The PDK used here is ASAP7 with modified .lib files: the timing, capacitance and power values were changed, while the .lef, .gds and wire RC files are unchanged. All results below are for the modified .lib, and differ from what the original PDK gives.

**src/rtl/ir_fetch_unit_if.sv**
```systemverilog
// Instruction-memory read port between the fetch unit (master) and the memory (slave).
interface ir_fetch_unit_if #(
  parameter int unsigned PC_WIDTH = 10
);
  logic                IM_read;
  logic [PC_WIDTH-1:0] IM_address;
  logic                IM_ready;
  logic [31:0]         IM_rdata;

  modport master (
    output IM_read,
    output IM_address,
    input  IM_ready,
    input  IM_rdata
  );

  modport slave (
    input  IM_read,
    input  IM_address,
    output IM_ready,
    output IM_rdata
  );
endinterface

```
**src/rtl/ir_fetch_unit.sv**
```systemverilog
// Instruction-fetch stage: owns the fetch PC, drives the IM read port and holds ir/pc.
// Optional fetch timeout with sticky fetch_error is enabled by defining IFETCH_TIMEOUT_EN.
module ir_fetch_unit #(
  parameter int unsigned         PC_WIDTH = 10,
  parameter logic [PC_WIDTH-1:0] RESET_PC = '0,
  parameter int unsigned         TIMEOUT  = 15
) (
  input  logic                clock,
  input  logic                reset,
  input  logic                enable_irfetch,
  input  logic                pc_redirect,
  input  logic [PC_WIDTH-1:0] pc_target,
  ir_fetch_unit_if.master     im,
  output logic [31:0]         ir,
  output logic [PC_WIDTH-1:0] pc,
  output logic                ir_valid,
  output logic                fetch_busy,
  output logic                fetch_error
);

  localparam logic [0:0] IDLE = 1'b0;
  localparam logic [0:0] WAIT = 1'b1;

  logic [0:0]          state_q, state_d;
  logic [PC_WIDTH-1:0] fetch_pc_q, fetch_pc_d;
  logic [PC_WIDTH-1:0] pc_q, pc_d;
  logic [31:0]         ir_q, ir_d;
  logic                ir_valid_q, ir_valid_d;
  logic                pend_valid_q, pend_valid_d;
  logic [PC_WIDTH-1:0] pend_target_q, pend_target_d;
  logic                error_q, error_d;

  logic [PC_WIDTH-1:0] redirect_addr;
  logic [PC_WIDTH-1:0] addr;
  logic                pend_hit;
  logic [PC_WIDTH-1:0] pend_addr;
  logic                timeout_hit;

  assign redirect_addr = {pc_target[PC_WIDTH-1:2], 2'b00};
  assign addr          = (state_q == IDLE && pc_redirect) ? redirect_addr : fetch_pc_q;
  // A redirect in the completing WAIT cycle counts as the newest pending one.
  assign pend_hit      = pend_valid_q | pc_redirect;
  assign pend_addr     = pc_redirect ? redirect_addr : pend_target_q;

  assign im.IM_address = addr;
  assign im.IM_read    = (state_q == IDLE) ? enable_irfetch : 1'b1;
  assign ir            = ir_q;
  assign pc            = pc_q;
  assign ir_valid      = ir_valid_q;
  assign fetch_busy    = (state_q == WAIT);

`ifdef IFETCH_TIMEOUT_EN
  logic [7:0] wait_cnt_q, wait_cnt_d;

  assign wait_cnt_d  = (state_q == WAIT) ? wait_cnt_q + 8'd1 : 8'd0;
  assign timeout_hit = (state_q == WAIT) && !im.IM_ready && (wait_cnt_q == 8'(TIMEOUT - 1));
  assign fetch_error = error_q;

  always_ff @(posedge clock or negedge reset) begin
    if (!reset) begin
      wait_cnt_q <= 8'd0;
    end else begin
      wait_cnt_q <= wait_cnt_d;
    end
  end
`else
  assign timeout_hit = 1'b0;
  assign fetch_error = 1'b0;
`endif

  always_comb begin
    state_d       = state_q;
    fetch_pc_d    = fetch_pc_q;
    pc_d          = pc_q;
    ir_d          = ir_q;
    ir_valid_d    = ir_valid_q;
    pend_valid_d  = pend_valid_q;
    pend_target_d = pend_target_q;
    error_d       = error_q;

    if (state_q == IDLE) begin
      if (enable_irfetch) begin
        pend_valid_d = 1'b0;
        if (im.IM_ready) begin
          ir_d       = im.IM_rdata;
          pc_d       = addr;
          fetch_pc_d = addr + PC_WIDTH'(4);
          ir_valid_d = 1'b1;
        end else begin
          fetch_pc_d = addr;
          state_d    = WAIT;
        end
      end else if (pc_redirect) begin
        fetch_pc_d = redirect_addr;
        ir_valid_d = 1'b0;
      end
    end else begin
      if (im.IM_ready) begin
        ir_d         = im.IM_rdata;
        pc_d         = fetch_pc_q;
        state_d      = IDLE;
        pend_valid_d = 1'b0;
        if (pend_hit) begin
          fetch_pc_d = pend_addr;
          ir_valid_d = 1'b0;
        end else begin
          fetch_pc_d = fetch_pc_q + PC_WIDTH'(4);
          ir_valid_d = 1'b1;
        end
      end else if (timeout_hit) begin
        // Abort: keep ir/pc/ir_valid, but do not lose a branch seen while waiting.
        state_d      = IDLE;
        error_d      = 1'b1;
        pend_valid_d = 1'b0;
        if (pend_hit) begin
          fetch_pc_d = pend_addr;
        end
      end else if (pc_redirect) begin
        pend_valid_d  = 1'b1;
        pend_target_d = redirect_addr;
      end
    end
  end

  always_ff @(posedge clock or negedge reset) begin
    if (!reset) begin
      state_q       <= IDLE;
      fetch_pc_q    <= RESET_PC;
      pc_q          <= RESET_PC;
      ir_q          <= 32'd0;
      ir_valid_q    <= 1'b0;
      pend_valid_q  <= 1'b0;
      pend_target_q <= '0;
      error_q       <= 1'b0;
    end else begin
      state_q       <= state_d;
      fetch_pc_q    <= fetch_pc_d;
      pc_q          <= pc_d;
      ir_q          <= ir_d;
      ir_valid_q    <= ir_valid_d;
      pend_valid_q  <= pend_valid_d;
      pend_target_q <= pend_target_d;
      error_q       <= error_d;
    end
  end

endmodule

```
**src/flat_wrapper.sv**
```systemverilog
// flat-port wrapper written by rule: the top's interface ports become plain ports
module ir_fetch_unit_flat 
#(
  parameter int unsigned         PC_WIDTH = 10,
  parameter logic [PC_WIDTH-1:0] RESET_PC = '0,
  parameter int unsigned         TIMEOUT  = 15
)
  (clock, reset, enable_irfetch, pc_redirect, pc_target, ir, pc, ir_valid, fetch_busy, fetch_error, im_IM_read, im_IM_address, im_IM_ready, im_IM_rdata);
  ir_fetch_unit_if #(.PC_WIDTH(PC_WIDTH)) im_i ();
  input  logic clock;
  input  logic reset;
  input  logic enable_irfetch;
  input  logic pc_redirect;
  input  logic [PC_WIDTH-1:0] pc_target;
  output logic [31:0] ir;
  output logic [PC_WIDTH-1:0] pc;
  output logic ir_valid;
  output logic fetch_busy;
  output logic fetch_error;
  output wire logic [$bits(im_i.IM_read)-1:0] im_IM_read;
  output wire logic [$bits(im_i.IM_address)-1:0] im_IM_address;
  input wire logic [$bits(im_i.IM_ready)-1:0] im_IM_ready;
  input wire logic [$bits(im_i.IM_rdata)-1:0] im_IM_rdata;
  assign im_IM_read = im_i.IM_read;
  assign im_IM_address = im_i.IM_address;
  assign im_i.IM_ready = im_IM_ready;
  assign im_i.IM_rdata = im_IM_rdata;
  ir_fetch_unit #(.PC_WIDTH(PC_WIDTH), .RESET_PC(RESET_PC), .TIMEOUT(TIMEOUT)) u_core (.clock(clock), .reset(reset), .enable_irfetch(enable_irfetch), .pc_redirect(pc_redirect), .pc_target(pc_target), .im(im_i), .ir(ir), .pc(pc), .ir_valid(ir_valid), .fetch_busy(fetch_busy), .fetch_error(fetch_error));
endmodule
```
**config.mk**
```make
export PLATFORM = asap7
export DESIGN_NAME = ir_fetch_unit_flat
export DESIGN_NICKNAME = d
export VERILOG_FILES = /design/src/rtl/ir_fetch_unit_if.sv /design/src/rtl/ir_fetch_unit.sv /design/src/flat_wrapper.sv
export SDC_FILE = /design/constraint.sdc
export NUM_CORES = 1
export LEC_CHECK = 0
export BUFFER_PORTS_ARGS = -buffer_cell BUFx2_ASAP7_75t_R
export CAP_MARGIN = 10
export CORE_UTILIZATION = 45
export CORNER = TC
export CTS_CLUSTER_DIAMETER = 8
export DETAILED_ROUTE_END_ITERATION = 16
export PLACE_DENSITY = 0.7
export RECOVER_POWER = 100
export SLEW_MARGIN = 20
export SYNTH_ARGS = -nofsm -noshare
export SYNTH_HDL_FRONTEND = slang
export SYNTH_SLANG_ARGS = --single-unit
export TC_NLDM_LIB_FILES = /design/modified/asap7sc7p5t_AO_RVT_TT_nldm_211120.lib /design/modified/asap7sc7p5t_INVBUF_RVT_TT_nldm_220122.lib /design/modified/asap7sc7p5t_OA_RVT_TT_nldm_211120.lib /design/modified/asap7sc7p5t_SIMPLE_RVT_TT_nldm_211120.lib /design/modified/asap7sc7p5t_SEQ_RVT_TT_nldm_220123.lib
```
**constraint.sdc**
```tcl
# times in ps, capacitances in fF
create_clock -name clock -period 360 [get_ports clock]
set_input_delay 36 -clock clock [delete_from_list [all_inputs] [get_ports clock]]
set_output_delay 36 -clock clock [all_outputs]
set_load 0.5 [all_outputs]
```
**asap7_excerpts/config.mk**
```make
# Some lines of asap7/config.mk
# A value set with ?= is a default, which the design's own settings replace.
export DONT_USE_CELLS          = *x1p*_ASAP7* *xp*_ASAP7*
export DONT_USE_CELLS          += SDF* ICG*
export IO_PLACER_H             ?= M4
export IO_PLACER_V             ?= M5
export PLACE_DENSITY ?= 0.60
export MIN_ROUTING_LAYER       ?= M2
export MIN_CLK_ROUTING_LAYER   ?= M4
export MAX_ROUTING_LAYER       ?= M7
```
**asap7_excerpts/tech.lef**
```lef
# Some lines of asap7/lef/asap7_tech_1x_201209.lef
LAYER M1
  TYPE ROUTING ;
  DIRECTION VERTICAL ;
  PITCH 0.036 ;
  WIDTH 0.018 ;
END M1
LAYER M2
  TYPE ROUTING ;
  DIRECTION HORIZONTAL ;
  WIDTH 0.018 ;
  PITCH 0.045 0.036 ;
END M2
LAYER M3
  TYPE ROUTING ;
  DIRECTION VERTICAL ;
  PITCH 0.036 ;
  WIDTH 0.018 ;
END M3
LAYER M4
  TYPE ROUTING ;
  DIRECTION HORIZONTAL ;
  PITCH 0.048 ;
  WIDTH 0.024 ;
END M4
LAYER M5
  TYPE ROUTING ;
  DIRECTION VERTICAL ;
  PITCH 0.048 ;
  WIDTH 0.024 ;
END M5
LAYER M6
  TYPE ROUTING ;
  DIRECTION HORIZONTAL ;
  PITCH 0.064 ;
  WIDTH 0.032 ;
END M6
LAYER M7
  TYPE ROUTING ;
  DIRECTION VERTICAL ;
  PITCH 0.064 ;
  WIDTH 0.032 ;
  TYPE ROUTING ;
  DIRECTION VERTICAL ;
END M7
# Some lines of asap7/lef/asap7sc7p5t_28_R_1x_220121a.lef
SITE asap7sc7p5t
  CLASS CORE ;
  SIZE 0.054 BY 0.270 ;
END asap7sc7p5t
```
**asap7_excerpts/setRC.tcl**
```tcl
# Some lines of asap7/setRC.tcl
# Resistance in kohm and capacitance in fF, per um of wire. Final timing uses extracted values instead.
set_layer_rc -layer M2 -resistance 4.62311E-02 -capacitance 1.84542E-01
set_layer_rc -layer M3 -resistance 3.63251E-02 -capacitance 1.53955E-01
set_layer_rc -layer M4 -resistance 2.03083E-02 -capacitance 1.89434E-01
set_layer_rc -layer M5 -resistance 1.93005E-02 -capacitance 1.71593E-01
set_layer_rc -layer M6 -resistance 1.18619E-02 -capacitance 1.76146E-01
set_layer_rc -layer M7 -resistance 1.25311E-02 -capacitance 1.47030E-01
set_wire_rc -signal -resistance 3.23151E-02 -capacitance 1.73323E-01
set_wire_rc -clock -resistance 5.13971E-02 -capacitance 1.44549E-01
```
**asap7_excerpts/modified/cells.lib**
```liberty
/* Modified .lib (not the original ASAP7 values) */
/* Excerpt of the modified library that the flow read. Cells: for some kinds of gate, the type with
   the most instances after synthesis of run 1. It also covers part of the worst setup path after
   layout of run 1. Delay tables are given for some arcs of that path, cut to the rows and columns
   near its slews and loads. The other tables are samples, cut to their first index points. Units
   and nominal conditions, the same in each file, are given once. Other cells, attributes and tables
   are omitted. */
/* /design/modified/asap7sc7p5t_AO_RVT_TT_nldm_211120.lib (modified) */
library (asap7sc7p5t_AO_RVT_TT_nldm_211120) {
  delay_model : table_lookup;
  capacitive_load_unit (1,ff);
  leakage_power_unit : "1pW";
  time_unit : "1ps";
  voltage_unit : "1V";
  nom_voltage : 0.7;
  lu_table_template (delay_template_7x7_x1) {
    variable_1 : input_net_transition;
    variable_2 : total_output_net_capacitance;
  }
  power_lut_template (power_template_7x7_x1) {
    variable_1 : input_transition_time;
    variable_2 : total_output_net_capacitance;
  }
  cell (AO21x1_ASAP7_75t_R) {
    area : 0.08748;
    leakage_power () {
      value : 237.813;
    }
    pin (Y) {
      direction : output;
      function : "(A1 * A2) + (B)";
      timing () {
        related_pin : "A1";
        timing_sense : positive_unate;
        timing_type : combinational;
        cell_rise (delay_template_7x7_x1) {
          index_1 ("5, 10, 20");
          index_2 ("0.72, 1.44");
          values ( \
            "12.6214, 15.0986", \
            "13.46, 15.9361", \
            "15.0005, 17.4792" \
          );
        }
      }
      internal_power () {
        related_pin : "B";
        when : "(!A1 * !A2)";
        rise_power (power_template_7x7_x1) {
          index_1 ("5, 10");
          index_2 ("0.72, 1.44, 2.88");
          values ( \
            "0.0667075, 0.0693832, 0.0715737", \
            "0.0639619, 0.0664864, 0.0687575" \
          );
        }
      }
    }
    pin (A1) {
      direction : input;
      capacitance : 0.66723;
    }
    pin (A2) {
      direction : input;
      capacitance : 0.684024;
    }
    pin (B) {
      direction : input;
      capacitance : 0.684884;
    }
  }
}
/* /design/modified/asap7sc7p5t_INVBUF_RVT_TT_nldm_220122.lib (modified) */
library (asap7sc7p5t_INVBUF_RVT_TT_nldm_211120) {
  lu_table_template (delay_template_7x7_x1) {
    variable_1 : input_net_transition;
    variable_2 : total_output_net_capacitance;
  }
  cell (BUFx2_ASAP7_75t_R) {
    area : 0.0729;
    leakage_power () {
      value : 218.282;
    }
    pin (Y) {
      direction : output;
      function : "A";
      timing () {
        related_pin : "A";
        timing_sense : positive_unate;
        timing_type : combinational;
        cell_rise (delay_template_7x7_x1) {
          index_1 ("40, 80");
          index_2 ("1.44, 2.88");
          values ( \
            "26.8002, 30.1088", \
            "33.9262, 37.3334" \
          );
        }
      }
    }
    pin (A) {
      direction : input;
      capacitance : 0.496879;
    }
  }
  cell (BUFx6f_ASAP7_75t_R) {
    area : 0.1458;
    pin (Y) {
      direction : output;
      function : "A";
      timing () {
        related_pin : "A";
        timing_sense : positive_unate;
        timing_type : combinational;
        cell_rise (delay_template_7x7_x1) {
          index_1 ("5, 10, 20");
          index_2 ("11.52, 23.04, 46.08");
          values ( \
            "20.722, 28.4309, 43.4835", \
            "22.4021, 30.1104, 45.1723", \
            "25.5819, 33.2832, 48.263" \
          );
        }
        cell_fall (delay_template_7x7_x1) {
          index_1 ("10, 20, 40");
          index_2 ("23.04, 46.08");
          values ( \
            "29.5123, 41.952", \
            "32.9336, 45.3551", \
            "39.0537, 51.4587" \
          );
        }
      }
    }
    pin (A) {
      direction : input;
      capacitance : 1.11867;
    }
  }
  cell (INVx1_ASAP7_75t_R) {
    area : 0.04374;
    leakage_power () {
      value : 83.9004;
    }
    pin (Y) {
      direction : output;
      function : "!A";
    }
    pin (A) {
      direction : input;
      capacitance : 0.619928;
    }
  }
  cell (INVx2_ASAP7_75t_R) {
    area : 0.05832;
    pin (Y) {
      direction : output;
      function : "!A";
      timing () {
        related_pin : "A";
        timing_sense : negative_unate;
        timing_type : combinational;
        cell_rise (delay_template_7x7_x1) {
          index_1 ("20, 40");
          index_2 ("1.44, 2.88, 5.76");
          values ( \
            "8.19232, 10.9662, 15.3776", \
            "11.003, 14.8618, 20.5803" \
          );
        }
      }
    }
    pin (A) {
      direction : input;
      capacitance : 1.19281;
    }
  }
}
/* /design/modified/asap7sc7p5t_OA_RVT_TT_nldm_211120.lib (modified) */
library (asap7sc7p5t_OA_RVT_TT_nldm_211120) {
  lu_table_template (delay_template_7x7_x1) {
    variable_1 : input_net_transition;
    variable_2 : total_output_net_capacitance;
  }
  cell (OA21x2_ASAP7_75t_R) {
    area : 0.10206;
    leakage_power () {
      value : 366.313;
    }
    pin (Y) {
      direction : output;
      function : "(A1 * B) + (A2 * B)";
      timing () {
        related_pin : "A1";
        timing_sense : positive_unate;
        timing_type : combinational;
        cell_rise (delay_template_7x7_x1) {
          index_1 ("5, 10");
          index_2 ("1.44, 2.88");
          values ( \
            "21.6659, 25.4541", \
            "23.2281, 27.0137" \
          );
        }
      }
    }
    pin (A1) {
      direction : input;
      capacitance : 0.759917;
    }
    pin (A2) {
      direction : input;
      capacitance : 0.801301;
    }
    pin (B) {
      direction : input;
      capacitance : 0.784536;
    }
  }
}
/* /design/modified/asap7sc7p5t_SIMPLE_RVT_TT_nldm_211120.lib (modified) */
library (asap7sc7p5t_SIMPLE_RVT_TT_nldm_211120) {
  lu_table_template (delay_template_7x7_x1) {
    variable_1 : input_net_transition;
    variable_2 : total_output_net_capacitance;
  }
  power_lut_template (power_template_7x7_x1) {
    variable_1 : input_transition_time;
    variable_2 : total_output_net_capacitance;
  }
  cell (AND2x4_ASAP7_75t_R) {
    area : 0.1458;
    pin (Y) {
      direction : output;
      function : "(A * B)";
      timing () {
        related_pin : "B";
        timing_sense : positive_unate;
        timing_type : combinational;
        cell_fall (delay_template_7x7_x1) {
          index_1 ("20, 40, 80");
          index_2 ("5.76, 11.52");
          values ( \
            "37.0353, 44.1461", \
            "45.9157, 53.3162", \
            "58.5385, 66.2056" \
          );
        }
      }
    }
    pin (A) {
      direction : input;
      capacitance : 1.33989;
    }
    pin (B) {
      direction : input;
      capacitance : 1.29221;
    }
  }
  cell (AND3x1_ASAP7_75t_R) {
    area : 0.08748;
    leakage_power () {
      value : 154.163;
    }
    pin (Y) {
      direction : output;
      function : "(A * B * C)";
      internal_power () {
        related_pin : "C";
        rise_power (power_template_7x7_x1) {
          index_1 ("5, 10, 20");
          index_2 ("0.72, 1.44");
          values ( \
            "0.0817273, 0.0852924", \
            "0.0790398, 0.0824415", \
            "0.0750777, 0.078164" \
          );
        }
      }
    }
    pin (A) {
      direction : input;
      capacitance : 0.772579;
    }
    pin (B) {
      direction : input;
      capacitance : 0.72445;
    }
    pin (C) {
      direction : input;
      capacitance : 0.7235;
    }
  }
  cell (NAND2x1_ASAP7_75t_R) {
    area : 0.08748;
    leakage_power () {
      value : 139.59;
    }
    pin (Y) {
      direction : output;
      function : "(!A) + (!B)";
      timing () {
        related_pin : "A";
        timing_sense : negative_unate;
        timing_type : combinational;
        cell_rise (delay_template_7x7_x1) {
          index_1 ("5, 10, 20");
          index_2 ("0.72, 1.44, 2.88");
          values ( \
            "14.4242, 18.5444, 26.5807", \
            "16.8086, 21.0641, 29.0735", \
            "21.8935, 26.0688, 34.1775" \
          );
        }
      }
    }
    pin (A) {
      direction : input;
      capacitance : 1.36645;
    }
    pin (B) {
      direction : input;
      capacitance : 1.36666;
    }
  }
  cell (NOR2x1_ASAP7_75t_R) {
    area : 0.08748;
    leakage_power () {
      value : 166.587;
    }
    pin (Y) {
      direction : output;
      function : "(!A * !B)";
      timing () {
        related_pin : "A";
        timing_sense : negative_unate;
        timing_type : combinational;
        cell_rise (delay_template_7x7_x1) {
          index_1 ("5, 10, 20");
          index_2 ("0.72, 1.44, 2.88");
          values ( \
            "9.78094, 12.7377, 18.5626", \
            "11.3655, 14.3456, 20.2008", \
            "13.8814, 17.1975, 23.0841" \
          );
        }
      }
    }
    pin (A) {
      direction : input;
      capacitance : 1.0314;
    }
    pin (B) {
      direction : input;
      capacitance : 1.0477;
    }
  }
  cell (OR3x1_ASAP7_75t_R) {
    area : 0.08748;
    leakage_power () {
      value : 111.629;
    }
    pin (Y) {
      direction : output;
      function : "(A) + (B) + (C)";
      timing () {
        related_pin : "A";
        timing_sense : positive_unate;
        timing_type : combinational;
        cell_rise (delay_template_7x7_x1) {
          index_1 ("5, 10, 20");
          index_2 ("0.72, 1.44");
          values ( \
            "11.7081, 14.4012", \
            "13.1828, 15.8707", \
            "15.7128, 18.4072" \
          );
        }
      }
    }
    pin (A) {
      direction : input;
      capacitance : 0.798537;
    }
    pin (B) {
      direction : input;
      capacitance : 0.746634;
    }
    pin (C) {
      direction : input;
      capacitance : 0.74702;
    }
  }
  cell (TIEHIx1_ASAP7_75t_R) {
    area : 0.04374;
    leakage_power () {
      value : 1.11358;
    }
    pin (H) {
      direction : output;
      function : "1";
    }
  }
  cell (XOR2x2_ASAP7_75t_R) {
    area : 0.16038;
    leakage_power () {
      value : 524.056;
    }
    pin (Y) {
      direction : output;
      function : "(A * !B) + (!A * B)";
      timing () {
        related_pin : "A";
        timing_sense : positive_unate;
        timing_type : combinational;
        when : "!B";
        cell_rise (delay_template_7x7_x1) {
          index_1 ("5, 10, 20");
          index_2 ("1.44, 2.88, 5.76");
          values ( \
            "21.2775, 24.8861, 31.0706", \
            "22.3918, 25.9979, 32.1823", \
            "24.4578, 28.0471, 34.21" \
          );
        }
      }
    }
    pin (A) {
      direction : input;
      capacitance : 0.994504;
    }
    pin (B) {
      direction : input;
      capacitance : 1.04979;
    }
  }
}
/* /design/modified/asap7sc7p5t_SEQ_RVT_TT_nldm_220123.lib (modified) */
library (asap7sc7p5t_SEQ_RVT_TT_nldm_220123) {
  lu_table_template (delay_template_7x7) {
    variable_1 : input_net_transition;
    variable_2 : total_output_net_capacitance;
  }
  power_lut_template (passive_power_template_7x1) {
    variable_1 : input_transition_time;
  }
  cell (DFFASRHQNx1_ASAP7_75t_R) {
    area : 0.37908;
    leakage_power () {
      value : 631.935;
    }
    pin (QN) {
      direction : output;
      function : "IQN";
      timing () {
        related_pin : "CLK";
        timing_sense : non_unate;
        timing_type : rising_edge;
        cell_fall (delay_template_7x7) {
          index_1 ("20, 40, 80");
          index_2 ("0.72, 1.44");
          values ( \
            "64.2714, 70.8029", \
            "70.6084, 77.1477", \
            "79.7912, 86.3521" \
          );
        }
      }
    }
    pin (CLK) {
      direction : input;
      capacitance : 0.555479;
      internal_power () {
        when : "(!D * !RESETN * !SETN * !QN)";
        rise_power (passive_power_template_7x1) {
          index_1 ("5, 10, 20");
          values ( \
            "0.250993, 0.248262, 0.243674" \
          );
        }
      }
    }
    pin (D) {
      direction : input;
      capacitance : 0.674015;
    }
    pin (RESETN) {
      direction : input;
      capacitance : 0.887748;
    }
    pin (SETN) {
      direction : input;
      capacitance : 1.29534;
    }
    ff (IQN,IQNN) {
      clear : "!SETN";
      clocked_on : "CLK";
      next_state : "!D";
      preset : "!RESETN";
    }
  }
}
```
(results with the modified .lib)
Yosys cells after proc, flatten, opt, wreduce, memory -nomap -nowiden
Index checks and enable logic that the tools add are counted.
{"block": "totals", "ff_bits": 65, "out_inout_bits": 56, "input_bits": 47, "elab_cells": 52}
{"block": "classes", "bitwise_logic": 3, "n_reduce_logical": 8, "n_eq_ne": 3, "n_addsub": 2, "mux": 29}
{"operator": "$mux W10", "count": 12}
{"operator": "$mux W32", "count": 3}
{"operator": "$add A10 B3 Y10 const B", "count": 2}
{"operator": "$mux W1", "count": 14}
{"operator": "$reduce_and A2 Y1", "count": 4}
{"operator": "$ne A3 B3 Y1 const B", "count": 1}
{"operator": "$reduce_and A3 Y1", "count": 1}
{"operator": "$reduce_bool A3 Y1", "count": 1}
{"operator": "$ne A2 B1 Y1 const B", "count": 1}
{"operator": "$ne A2 B2 Y1 const B", "count": 1}
{"operator": "$not A1 Y1", "count": 2}
{"operator": "$reduce_bool A2 Y1", "count": 1}
{"operator": "$logic_and A1 B1 Y1", "count": 1}
{"operator": "$or A1 B1 Y1", "count": 1}

Depth between registers and ports, before layout
Gate-level depths: netlist of run 1.
{"block": "depth", "ltp_word": 7, "mapped_depth": 8}

Least setup slack after synthesis of run 1
No wires, ideal clock.
{"block": "synth_path", "path_kind": "register to register", "start": "register u_core.state_q (netlist: u_core.fetch_busy)", "end": "register u_core.fetch_pc_q[8]", "t_arrival_ps": 261.3, "synth_period_minus_slack_ps": 292.4, "setup_slack_ps": 67.6, "required_ps": 329.0, "path_stages_with_launch": 7, "n_path_buf": 1, "cell_sequence": "DFFASRHQNx1 BUFx12f AND4x1 OA21x2 AND3x1 XNOR2x2 OAI21x1"}
{"block": "synth_via", "elab_chain_len": 7, "word_cells_on_any_way": 10, "classes_between": "add/sub (1); eq/ne (1); mux (4); bitwise (1); reduce/logical (3)"}
{"item": "start: declaration", "line_no": "ir_fetch_unit.sv:24", "rtl": "logic [0:0] state_q, state_d;"}
{"item": "start signal: assignment", "line_no": "ir_fetch_unit.sv:136", "rtl": "state_q <= state_d;"}
{"item": "$not A1 Y1", "line_no": "ir_fetch_unit.sv:40", "rtl": "assign addr = (state_q == IDLE && pc_redirect) ? redirect_addr : fetch_pc_q;"}
{"item": "$logic_and A1 B1 Y1", "line_no": "ir_fetch_unit.sv:40"}
{"item": "$mux W10", "line_no": "ir_fetch_unit.sv:40"}
{"item": "$add A10 B3 Y10", "line_no": "ir_fetch_unit.sv:87", "rtl": "fetch_pc_d = addr + PC_WIDTH'(4);"}
{"item": "$mux W10", "line_no": "ir_fetch_unit.sv:84", "rtl": "if (im.IM_ready) begin"}
{"item": "$mux W10", "line_no": "ir_fetch_unit.sv:82", "rtl": "if (enable_irfetch) begin"}
{"item": "$mux W10", "line_no": "ir_fetch_unit.sv:81", "rtl": "if (state_q == IDLE) begin"}
{"item": "end signal: assignment", "line_no": "ir_fetch_unit.sv:137", "rtl": "fetch_pc_q <= fetch_pc_d;"}
{"item": "end: declaration", "line_no": "ir_fetch_unit.sv:25", "rtl": "logic [PC_WIDTH-1:0] fetch_pc_q, fetch_pc_d;"}
Parallel ways exist; a longest one is shown, timed or not.
A chain may end at the register's enable or synchronous reset.

Worst setup path in the final report of run 1
{"block": "layout_path", "start": "register u_core.state_q (netlist: u_core.fetch_busy)", "end": "output port im_IM_read"}
{"block": "layout_via", "elab_chain_len": 1}
{"item": "$mux W1", "line_no": "ir_fetch_unit.sv:46", "rtl": "assign im.IM_read = (state_q == IDLE) ? enable_irfetch : 1'b1;"}
{"item": "end: declaration", "line_no": "flat_wrapper.sv:20", "rtl": "output wire logic [$bits(im_i.IM_read)-1:0] im_IM_read;"}
No other way between the ends.

Cells and area after synthesis of run 1, for the excerpt's cell types
{"cell_type": "AO21x1", "count": 66, "area_um2": 5.774}
{"cell_type": "DFFASRHQNx1", "count": 65, "area_um2": 24.640}
{"cell_type": "INVx1", "count": 56, "area_um2": 2.449}
{"cell_type": "AND3x1", "count": 35, "area_um2": 3.062}
{"cell_type": "BUFx2", "count": 25, "area_um2": 1.822}
{"cell_type": "OA21x2", "count": 18, "area_um2": 1.837}
{"cell_type": "NOR2x1", "count": 14, "area_um2": 1.225}
{"cell_type": "NAND2x1", "count": 13, "area_um2": 1.137}
{"cell_type": "OR3x1", "count": 10, "area_um2": 0.875}
{"cell_type": "XOR2x2", "count": 5, "area_um2": 0.802}
{"cell_type": "AND2x4", "count": 2, "area_um2": 0.292}
{"cell_type": "BUFx6f", "count": 2, "area_um2": 0.292}
{"cell_type": "INVx2", "count": 1, "area_um2": 0.058}
{"cell_type": "TIEHIx1", "count": 1, "area_um2": 0.044}
{"cell_type": "types not in the excerpt (23)", "count": 72, "area_um2": 8.908}
{"cell_type": "total", "count": 385, "area_um2": 53.217}

Cell delays on the worst setup path of the routed design of run 1
Extracted parasitics: loads include the wires, and delays are computed at the effective capacitance, not at the whole load.
{"block": "layout_path_start", "path_kind": "register to output", "launch_clock_arrival_ps": 59.4}
{"cell_type": "DFFASRHQNx1", "arc": "CLK->QN", "edges": "rise->fall", "input_wire_delay_ps": 0.0, "input_slew_ps": 22.9, "fanout": 1, "output_load_fF": 1.14, "cell_delay_ps": 68.9, "out_arrival_ps": 128.3}
{"cell_type": "BUFx6f", "arc": "A->Y", "edges": "fall->fall", "input_wire_delay_ps": 0.0, "input_slew_ps": 27.6, "fanout": 23, "output_load_fF": 27.92, "cell_delay_ps": 33.6, "out_arrival_ps": 162.0}
{"cell_type": "AND2x4", "arc": "B->Y", "edges": "fall->fall", "input_wire_delay_ps": 6.4, "input_slew_ps": 44.4, "fanout": 9, "output_load_fF": 9.08, "cell_delay_ps": 51.2, "out_arrival_ps": 219.6}
{"cell_type": "INVx2", "arc": "A->Y", "edges": "fall->rise", "input_wire_delay_ps": 0.9, "input_slew_ps": 30.3, "fanout": 2, "output_load_fF": 2.60, "cell_delay_ps": 12.2, "out_arrival_ps": 232.7}
{"cell_type": "BUFx6f", "arc": "A->Y", "edges": "rise->rise", "input_wire_delay_ps": 0.1, "input_slew_ps": 14.2, "fanout": 42, "output_load_fF": 36.78, "cell_delay_ps": 33.9, "out_arrival_ps": 266.7}
{"cell_type": "BUFx2", "arc": "A->Y", "edges": "rise->rise", "input_wire_delay_ps": 6.5, "input_slew_ps": 66.4, "fanout": 1, "output_load_fF": 0.76, "cell_delay_ps": 29.9, "out_arrival_ps": 303.1}
{"block": "layout_path_end", "t_arrival_ps": 303.1, "required_ps": 324.0, "setup_slack_ps": 20.9}

(results with the modified .lib)
==> results.md, run 1 <==
* IO Count at slightly above 100
* Area of the multi-input gates at roughly 23 um2
* Async SR Flop Fraction at 100%
* Synth cell count leaders: AO21x1 (66), DFFASRHQNx1 (65), INVx1 (56), AND3x1 (35), BUFx2 (25)
* R2r setup slk at approximately 27 ps
* Synth area leader: DFFASRHQNx1
* Drc violations at 0
* Crit path arrival time at around 300 ps
* Sw frac at 41.2%
* Slew @ Worst Pin at 179 ps
* Crit-path slowest cell: DFFASRHQNx1
* Worst hold path class: in -> reg
* Top_reg_cell synth: DFFASRHQNx1
* Clk buf depth at 2
* Clock sinks at 65
* Drt first pass iters at 4
* Global placement routability congestion at between 0.5 and 0.6
* Post-DP HPWL at ~850 um
* Hold Vio Cnt, Final at 0
* CTS tree: built
* GRT overflow at 0
* Global-route wire length before repair at ~1.8 mm
* GR Util M4 at 2.17%
* M2 usage at 19.6%
* Post-CTS Setup Bufs at 0
* Vias at 4,153
* Setup TNS at 0 ps
* Crit-path most repeated cell: BUFx6f
* Cells after Synth at 385
* Number of synthesis warnings at 1
* Combinational Power Share at 31.4%
* Kind of end point of the critical path: output port
* Cts bufs inserted at 9
* VDD IR max at about 3.4 mV
* GR peak layer: M2
* Pwr Density at ~8000 nW/um2
* Die W at 12.9 um
* Max-cap viol count at 0
* Critical path cell sequence: BUFx6f, AND2x4, INVx2, BUFx6f, BUFx2
* Register Area at between 20 and 25 um2
* Max-slew violations at 0
* Diode count at 0
* Nets at 598
* Clock power frac at 27.0%
* Pre-CTS WS at 38.9 ps
* Clk Latency, worst-skew pair at a little over 60 ps
* H-Tree Depth at 3
* Max-slew headroom at 44.1%
* Synthesis-to-finish area growth at 25.5%
* Number of global-route vias before repair at 3,801
* Most frequent cell after synthesis: AO21x1
* Final cycle utilization of the critical path at a little over nine tenths
* RSZ-0062 raised after global routing: no
* CP Class: reg -> out
* Core area at 114 um2
* Startpoint Class: flip-flop
* Fin Clk Skew at 3.93 ps
* Worst-path fanout max at 42
* Seq/Total Area, Yosys at a little under half
* Wire length per cell at ~1.8 um
* Die H at 12.9 um
* Clock Root Buffer: BUFx4
* Max Fclk at ~3000 MHz
* Port Buffers at between 90 and 100
* Int Pwr at 313 uW
* Vias per std cell at 6.55
* Mean Syn Cell Area at 0.138 um2
* Largest net degree at the start of global routing at 43
* Die Footprint at 166 um2
* Cell area after synthesis at 53.2 um2
* Clk pin slew, worst setup/hold paths at ~26 ps
* Share of power burned in registers at 41.6%
* Std cell rows at 39
* Setup-failing EPs final at 0
* Fillers at 633
* Setup WS post-layout at approximately 21 ps
* Synth top area share at 46.3%
* Net Switching at 219 uW
* Top cells by area, synth: DFFASRHQNx1 (46%), AO21x1 (11%), AND3x1 (5.8%)
* Minimum clock period at between 300 and 400 ps
* Initial DRC count at about 110
* Antenna-violating nets left at 0
* Status: finished, final reports clean
* Layout cell share with drive strength beyond 1 at 34.2%
* Leakage at between 70 and 80 nW
* Effective utilization at floorplan at 46.8%
* Post-synthesis cell type count at 37
* Final WL at 1.16 mm
* #FFs+latches synth at 65
* GRT Util Overall at 8.55%
* CP Data Required Time at 324 ps
* M3 usage at 16.9%
* Slowest stage delay, CP at 69 ps
==> per-stage QoR <==
stage               power, mW  instances  util (%)  hold WS, ps  instance area [um2]
global placement        0.389        607      56.3         60.4                 64.0
global route            0.553        634      58.7        0.830                 66.8
CTS                     0.535        634      58.8         2.98                 66.8
floorplan               0.348        449         -         12.3                 56.0
detailed placement      0.391        607      56.3         60.8                 64.0
finish                  0.532        634      58.7         4.10                 66.8
==> layout by cell type, fill, tap and decap left out, drive strengths merged, types with 5 or more instances in the layout <==
cell type / Yosys / routed
AO32: 5 / 5
OA21: 18 / 18
TIEHI: 1 / 65
NAND2: 14 / 14
DFFASRHQN: 65 / 65
INV: 57 / 60
AND3: 35 / 35
AND2: 10 / 10
AOI21: 10 / 10
BUF: 33 / 137
AO21: 66 / 66
NOR2: 14 / 14
OR3: 10 / 10
XOR2: 5 / 5
==> critical path, delay by kind of cell, from the launching register on <==
kind	cells	cell delay (ps)
buf+inv	4	110
flops	1	69
simple gates	1	51
==> state kept, by name (all words and copies together) (netlist names) <==
register	flops
u_core.fetch_pc_q	10
u_core.pend_target_q	10
u_core.pend_valid_q	1
u_core.ir_valid	1
u_core.pc	10
u_core.ir	32
u_core.fetch_busy	1
==> final cells by class <==
type,count,share of cell area [%]
clock buffers,13,2.60
repair buffers,124,13.9
flip-flops and latches,65,36.9
tie cells,66,4.32
inverters,57,3.75
multi-input cells,228,34.7
clock inverters,3,0.436
well taps,78,3.40
==> cells by family (layout without fill, tap and decap cells) <==
kind of cell | count (synthesis) | in the layout | synth area share [%]
AOI/OAI and AO/OA | 123 | 123 | 24.2
and+or+nand+nor | 97 | 97 | 16.9
buffers and inverters | 90 | 197 | 10.0
DFF | 65 | 65 | 46.3
xor gates and xnor gates | 8 | 8 | 2.41
other | 2 | 66 | 0.164
==> metal layers <==
layer / vias to the layer above / wire length, um
M7: - / 0
M6: 0 / 0
M5: 0 / 51
M4: 71 / 111
M3: 288 / 569
M2: 2241 / 427
M1: 1553 / -
==> timing repair <==
item,in CTS,in global routing
endpoints found under the hold margin,16,0
hold buffers,11,0
resized for setup,2,3
pin swaps,0,1
endpoints found under the setup margin,1,2
==> power groups by stage <==
stage	combinational [mW]	clock (mW)	sequential, mW
after floorplan	0.132	0	0.216
after global placement	0.163	0	0.226
after detailed placement	0.165	0	0.226
after CTS	0.167	0.146	0.221
after global routing	0.177	0.153	0.223
final	0.167	0.144	0.221
==> worst paths after layout <==
kind,start,cells past startpoint,to
max,u_core.fetch_busy$_DFF_PN0_,5,im_IM_read
min,im_IM_rdata[13],3,u_core.ir[13]$_DFFE_PN0P_
max reg2reg,u_core.fetch_busy$_DFF_PN0_,6,u_core.ir[24]$_DFFE_PN0P_
max in group asynchronous,reset,3,u_core.ir[23]$_DFFE_PN0P_
min in group asynchronous,reset,2,u_core.ir[5]$_DFFE_PN0P_
min reg2reg,u_core.ir_valid$_DFFE_PN0P_,1,u_core.ir_valid$_DFFE_PN0P_
(Power assumes the default switching activity.)
==> run 2: changes to the inputs <==
- GPL_TIMING_DRIVEN: unset -> 1
- RECOVER_POWER: 100 -> 50
(results with the modified .lib)
==> run 2 against run 1 <==
Global-route usage is the same. Via count is 0.43% higher. Die area stayed put. Total power is essentially flat. Routed wire length unchanged. Clock power about the same. Non-clock buffer count unchanged. Clock skew hardly changed. Count of clock-buffer cells in the layout is the same. Critical path depth unchanged. Largest power group unchanged.
==> results.md, run 2 (synthesis gave the netlist of run 1 again) <==
* Status: finished, final reports clean (unchanged)
* Worst-path fanout max at 42 (unchanged)
* Vias per std cell at 6.58 (was 6.55)
* Die H at 12.9 um (unchanged)
* Max Fclk at 2950 MHz (about the same)
* Nets at 598 (unchanged)
* Diode count at 0 (unchanged)
* Synthesis-to-finish area growth at 25.7% (was 25.5%)
* Die Footprint at 166 um2 (unchanged)
* Wire length per cell at 1.83 um (unchanged)
* Effective utilization at floorplan at 46.8% (unchanged)
* Largest register FFs at 32 (unchanged)
* Critical path cell sequence: BUFx6f, AND2x4, INVx2, BUFx6f, BUFx2 (unchanged)
* Post-CTS Setup Bufs at 0 (unchanged)
* Drt first pass iters at 4 (unchanged)
* Setup TNS at 0 ps (unchanged)
* Crit path arrival time at 303 ps (about the same)
* Fin Clk Skew at 3.92 ps (was 3.93 ps)
* Die W at 12.9 um (unchanged)
* Setup-failing EPs final at 0 (unchanged)
* H-Tree Depth at 3 (unchanged)
* CTS tree: built (unchanged)
* Fillers at 630 (was 633)
* WP buf/inv at 4 (unchanged)
* Max-slew violations at 0 (unchanged)
* Delay-heaviest family, CP: buffers and inverters (unchanged)
* Global-route wire length before repair at 1.83 mm (unchanged)
* Final cycle utilization of the critical path at 94.2% (about the same)
* VDD IR max at 3.39 mV (about the same)
* Clk buf depth at 2 (unchanged)
* Pre-CTS WS at 38.9 ps (unchanged)
* Hold Vio Cnt, Final at 0 (unchanged)
* RSZ-0062 raised after global routing: no (unchanged)
* Most frequent cells in the layout: BUFx2 (112), AO21x1 (66), DFFASRHQNx1 (65), TIEHIx1 (65), INVx1 (56) (was BUFx2 (114), AO21x1 (66), DFFASRHQNx1 (65), TIEHIx1 (65), INVx1 (56))
* Slew @ Worst Pin at 174 ps (was 179 ps)
* Post-DP HPWL at 848 um (unchanged)
* Kind of end point of the critical path: output port (unchanged)
* Max-cap viol count at 0 (unchanged)
* Std cell rows at 39 (unchanged)
* GRT overflow at 0 (unchanged)
* Crit-path most repeated cell: BUFx6f (unchanged)
* Commonest non-fill, non-tap cell in the layout: BUFx2 (unchanged)
* Leakage at 79.7 nW (was 79.4 nW)
* CP Data Required Time at 324 ps (about the same)
* Largest net degree at the start of global routing at 43 (unchanged)
* Final WL at 1.16 mm (unchanged)
* Initial DRC count at 106 (was 109)
* Pwr Density at 7960 nW/um2 (about the same)
* Port Buffers at 99 (unchanged)
* Number of global-route vias before repair at 3,801 (unchanged)
* Antenna-violating nets left at 0 (unchanged)
* Cts bufs inserted at 9 (unchanged)
* Layout cell share with drive strength beyond 1 at 34.2% (unchanged)
* IO Count at 103 (unchanged)
* Startpoint Class: flip-flop (unchanged)
* Slowest stage delay, CP at 69 ps (about the same)
* Clock sinks at 65 (unchanged)
* Worst hold path class: in -> reg (unchanged)
* Setup WS post-layout at 20.8 ps (was 20.9 ps)
* Core area at 114 um2 (unchanged)
* Clk Latency, worst-skew pair at 60 ps (was 61 ps)
* Crit-path slowest cell: DFFASRHQNx1 (unchanged)
* Max-slew headroom at 45.5% (was 44.1%)
* Global placement routability congestion at 0.581 (unchanged)
* Minimum clock period at 339 ps (about the same)
* Clock Root Buffer: BUFx4 (unchanged)
* GRT Util Overall at 8.55% (unchanged)
* Clk pin slew, worst setup/hold paths at 26 ps (about the same)
* Drc violations at 0 (unchanged)
* Vias at 4,171 (was 4,153)
* CP Class: reg -> out (unchanged)
## run 2: stage by stage
step	total power, mW	cells	util (%)	hold slack, ps	cell area, um2
5_1_grt	0.553	634	58.8	0.830	66.9
4_1_cts	0.535	634	58.8	2.98	66.8
6_report	0.532	634	58.8	4.48	66.9
3_5_place_dp	0.391	607	56.3	60.8	64.0
2_1_floorplan	0.348	449	-	12.3	56.0
3_3_place_gp	0.389	607	56.3	60.4	64.0
## run 2: repair_timing
item	CTS	global route
pin swaps	0	1
resized for setup	2	3
endpoints found under the hold margin	16	0
gates cloned	0	0
hold buffers	11	0
endpoints found under the setup margin	1	2
## run 2: final timing paths
kind | from | end | slack, ps | cells after the start
max | u_core.fetch_busy$_DFF_PN0_ | im_IM_read | 21 | 5
min | im_IM_rdata[13] | u_core.ir[13]$_DFFE_PN0P_ | 4 | 3
max reg2reg | u_core.fetch_busy$_DFF_PN0_ | u_core.ir[24]$_DFFE_PN0P_ | 26 | 6
min reg2reg | u_core.ir_valid$_DFFE_PN0P_ | u_core.ir_valid$_DFFE_PN0P_ | 61 | 1
max in group asynchronous | reset | u_core.ir[17]$_DFFE_PN0P_ | 226 | 3
min in group asynchronous | reset | u_core.ir[5]$_DFFE_PN0P_ | 8 | 2
## run 2: final cells by class
| cell class | count | area (um2) | share of cell area (%) |
|---|---|---|---|
| Clock buffer | 13 | 1.74 | 2.59 |
| Tap cell | 78 | 2.27 | 3.40 |
| Sequential cell | 65 | 24.6 | 36.8 |
| Multi-Input combinational cell | 228 | 23.2 | 34.7 |
| Clock inverter | 3 | 0.292 | 0.436 |
| Tie cell | 66 | 2.89 | 4.32 |
| Inverter | 57 | 2.51 | 3.75 |
| Timing Repair Buffer | 124 | 9.33 | 13.9 |
## run 2: power by group
part / total, mW / leakage (nW) / switching [mW] / internal (mW)
clock network: 0.144 / 4.27 / 0.0900 / 0.0537
registers: 0.221 / 24.4 / 0.0230 / 0.198
logic: 0.167 / 50.9 / 0.106 / 0.0610
## run 2: routing by layer
| metal | global-route usage [%] | wire, um | up-vias |
|---|---|---|---|
| M3 | 16.9 | 567 | 302 |
| M6 | 0 | 0 | 0 |
| M4 | 2.17 | 110 | 72 |
| M5 | 3.32 | 52 | 0 |
| M7 | 0 | 0 | - |
| M2 | 19.6 | 429 | 2244 |
| M1 | - | - | 1553 |
## run 2: worst reg2reg max path, delay by kind of cell, from the launching register on
family	cells	stage delay (ps)
DFF	1	67
AOI/OAI and AO/OA	1	40
and+or+nand+nor	2	99
buffers and inverters	3	109
==> run 3: changes to the inputs <==
- ABC_AREA: unset -> 1
(results with the modified .lib)
==> run 3 against run 2 <==
Clock power shrank 11%. Sequential power grew 6%. First-iteration DRC count shrank 42%. Die area grew 1.2%. Worst hold slack lost 2.4 ps. Non-clock buffer count grew 33. Largest cell class unchanged. Core utilization grew 0.78 points. Via count shrank 0.74%. Total power grew 0.43%. Global-route usage shrank 0.53 points. Setup slack lost 4.0 ps. Critical path depth grew 1.
==> results.md, run 3 <==
* Commonest non-fill, non-tap cell in the layout: BUFx2 (unchanged)
* GRT Util Overall at 8.02% (was 8.55%)
* Crit-path slowest cell: DFFASRHQNx1 (unchanged)
* Async SR Flop Fraction at 100% (unchanged)
* Max Fclk at 2910 MHz (was 2950 MHz)
* Wire length per cell at 1.58 um (was 1.83 um)
* Most frequent cell after synthesis: INVx1 (was AO21x1)
* #FFs+latches synth at 65 (unchanged)
* Share of power burned in registers at 43.8% (was 41.6%)
* RSZ-0062 raised after global routing: no (unchanged)
* Simple-Gate Fraction of Synth Area at 16.8% (was 16.9%)
* WP buf/inv at 3 (was 4)
* CP Data Required Time at 324 ps (about the same)
* Worst-path fanout max at 12 (was 42)
* Power consumption at 534 uW (was 532 uW)
* Kind of end point of the critical path: output port (unchanged)
* Core area at 118 um2 (was 114 um2)
* Max-slew violations at 0 (unchanged)
* Status: finished, final reports clean (unchanged)
* Largest register FFs at 32 (unchanged)
* Max-slew headroom at 41.9% (was 45.5%)
* Synth top area share at 45.6% (was 46.3%)
* Fin Clk Skew at 3.77 ps (was 3.92 ps)
* Setup TNS at 0 ps (unchanged)
* Diode count at 0 (unchanged)
* Final WL at 1.11 mm (was 1.16 mm)
* Seq/Total Area, Yosys at 45.6% (was 46.3%)
* Layout cell share with drive strength beyond 1 at 32.0% (was 34.2%)
* Synth area leader: DFFASRHQNx1 (unchanged)
* Number of global-route vias before repair at 3,813 (was 3,801)
* Std cell rows at 40 (was 39)
* Cell area after synthesis at 54.0 um2 (was 53.2 um2)
* Final Non-Filler Cells at 698 (was 634)
* Net Switching at 237 uW (was 219 uW)
* Delay-heaviest family, CP: flip-flops (was buffers and inverters)
* Clock power frac at 24.0% (was 27.0%)
* CP Depth at 6 (was 5)
* Largest family of logic cells by synthesized area: compound AO/OA/AOI/OAI gates (unchanged)
* Most frequent cells in the layout: BUFx2 (150), INVx1 (84), NOR2x1 (72), DFFASRHQNx1 (65), TIEHIx1 (65) (was BUFx2 (112), AO21x1 (66), DFFASRHQNx1 (65), TIEHIx1 (65), INVx1 (56))
* Clk buf depth at 2 (unchanged)
* CP Launch Point: u_core.fetch_busy$_DFF_PN0_ (unchanged)
* Cts bufs inserted at 9 (unchanged)
* Clock sinks at 65 (unchanged)
* Post-synthesis cell type count at 35 (was 37)
* Synth cell count leaders: INVx1 (84), NOR2x1 (72), DFFASRHQNx1 (65), AO21x1 (60), AOI21x1 (32) (was AO21x1 (66), DFFASRHQNx1 (65), INVx1 (56), AND3x1 (35), BUFx2 (25))
* Mean Syn Cell Area at 0.133 um2 (was 0.138 um2)
* Leakage at 81.5 nW (was 79.7 nW)
* Minimum clock period at 343 ps (was 339 ps)
* Combinational Power Share at 32.3% (was 31.4%)
* CTS tree: built (unchanged)
* Vias per std cell at 5.93 (was 6.58)
* Slew @ Worst Pin at 186 ps (was 174 ps)
* Drt first pass iters at 2 (was 4)
* Synthesis-to-finish area growth at 30.0% (was 25.7%)
* R2r startpoint: u_core.fetch_busy$_DFF_PN0_ (unchanged)
* Port Buffers at 99 (unchanged)
* Cells after Synth at 407 (was 385)
* Die Footprint at 168 um2 (was 166 um2)
* Post-DP HPWL at 823 um (was 848 um)
* Sw frac at 44.4% (was 41.2%)
* Adder-Cell Fraction of Synth Area at 0% (unchanged)
* Top_reg_cell synth: DFFASRHQNx1 (unchanged)
* Die H at 13.0 um (was 12.9 um)
* Setup-failing EPs final at 0 (unchanged)
* Max-cap viol count at 0 (unchanged)
* VDD IR max at 3.88 mV (was 3.39 mV)
* WHS Path Cells at 3 (unchanged)
* Pwr Density at 7610 nW/um2 (was 7960 nW/um2)
* Drc violations at 0 (unchanged)
* Number of synthesis warnings at 1 (unchanged)
* Slowest stage delay, CP at 102 ps (was 69 ps)
* Post-synthesis compound-gate area fraction at 25.1% (was 24.2%)
* Placed cells at 633 (was 607)
* Clk Latency, worst-skew pair at 60 ps (about the same)
* Post-route cell area at 70.2 um2 (was 66.9 um2)
* Clock Root Buffer: BUFx4 (unchanged)
* Global placement routability congestion at 0.541 (was 0.581)
* Largest net degree at the start of global routing at 47 (was 43)
* Startpoint Class: flip-flop (unchanged)
* Hold Vio Cnt, Final at 0 (unchanged)
* Hold path start: pc_target[4] (was im_IM_rdata[13])
* Nets at 661 (was 598)
* Int Pwr at 297 uW (was 313 uW)
* H-Tree Depth at 3 (unchanged)
* Initial DRC count at 62 (was 106)
* XOR/XNOR Fraction of Synth Area at 0.918% (was 2.41%)
* Cell depth of the worst flop-to-flop path at 8 (was 6)
* Final cycle utilization of the critical path at 95.3% (was 94.2%)
* Worst hold path class: in -> reg (unchanged)
* DP Area at 65.0 um2 (was 64.0 um2)
* Antenna-violating nets left at 0 (unchanged)
* Top cells by area, synth: DFFASRHQNx1 (46%), NOR2x1 (12%), AO21x1 (9.7%) (was DFFASRHQNx1 (46%), AO21x1 (11%), AND3x1 (5.8%))
* Global-route wire length before repair at 1.75 mm (was 1.83 mm)
* Effective utilization at floorplan at 45.8% (was 46.8%)
* IO Count at 103 (unchanged)
* Critical path cell sequence: INVx8, NOR2x2, NOR2x1, AO21x1, INVx1, BUFx2 (was BUFx6f, AND2x4, INVx2, BUFx6f, BUFx2)
* Vias at 4,140 (was 4,171)
* Clk pin slew, worst setup/hold paths at 24 ps (was 26 ps)
* GRT overflow at 0 (unchanged)
* Die W at 13.0 um (was 12.9 um)
* Crit path arrival time at 307 ps (was 303 ps)
* CP Class: reg -> out (unchanged)
[run 3: cell type report]
cell class	count	area, um2
Timing Repair Buffer	157	11.7
Inverter	87	3.97
Tap cell	80	2.33
Clock inverter	4	0.394
Multi-Input combinational cell	228	23.1
Tie cell	66	2.89
Sequential cell	65	24.6
Clock buffer	11	1.21
Fill cell	620	47.6
[run 3: final timing paths]
kind / end / slack (ps)
worst max register to register: u_core.fetch_pc_q[0]$_DFFE_PN0P_ / 26
worst min-delay path: u_core.pend_target_q[4]$_DFFE_PN0P_ / 2
worst max-delay path: im_IM_address[9] / 17
max in group asynchronous: u_core.ir[26]$_DFFE_PN0P_ / 206
worst min register to register: u_core.pend_target_q[8]$_DFFE_PN0P_ / 62
min in group asynchronous: u_core.fetch_pc_q[7]$_DFFE_PN0P_ / 6
[run 3: through the flow]
stage / setup slack (ps) / hold slack, ps / utilization (%)
floorplan: 63.0 / 12.3 / -
global placement: 36.6 / 54.7 / 55.2
detailed placement: 33.4 / 54.8 / 55.2
CTS: 15.2 / 0.849 / 58.9
global route: 2.99 / 0.0990 / 59.6
finish: 16.8 / 2.03 / 59.6
[run 3: repair_timing]
action / CTS / global route
hold buffers: 37 / 13
gates resized for setup: 0 / 0
hold endpoints to repair: 41 / 13
setup buffers: 0 / 0
[run 3: cell families (layout without fill, tap and decap cells)]
logic type,Yosys count,in the layout
xor gates and xnor gates,3,3
AOI/OAI and AO/OA,126,126
DFF,65,65
and+or+nand+nor,99,99
other,2,66
buffers and inverters,112,259
[run 3: power groups by stage]
stage          combinational [mW]  clock, mW  sequential [mW]
2_1_floorplan               0.135          0            0.227
6_report                    0.172      0.128            0.234
5_1_grt                     0.185      0.137            0.236
4_1_cts                     0.172      0.130            0.234
3_5_place_dp                0.167          0            0.239
3_3_place_gp                0.165          0            0.238
[run 3: worst min-delay path: cells and delay by family]
family / cells / cell delay [ps]
simple gates: 1 / 16
buf+inv: 1 / 19
compound gates: 1 / 9
[run 3: metal layers]
metal  routed length [um]  track usage [%]
M2                    408             18.0
M3                    534             16.0
M4                    102             2.13
M5                     60             3.39
M6                      0                0
M7                      0                0
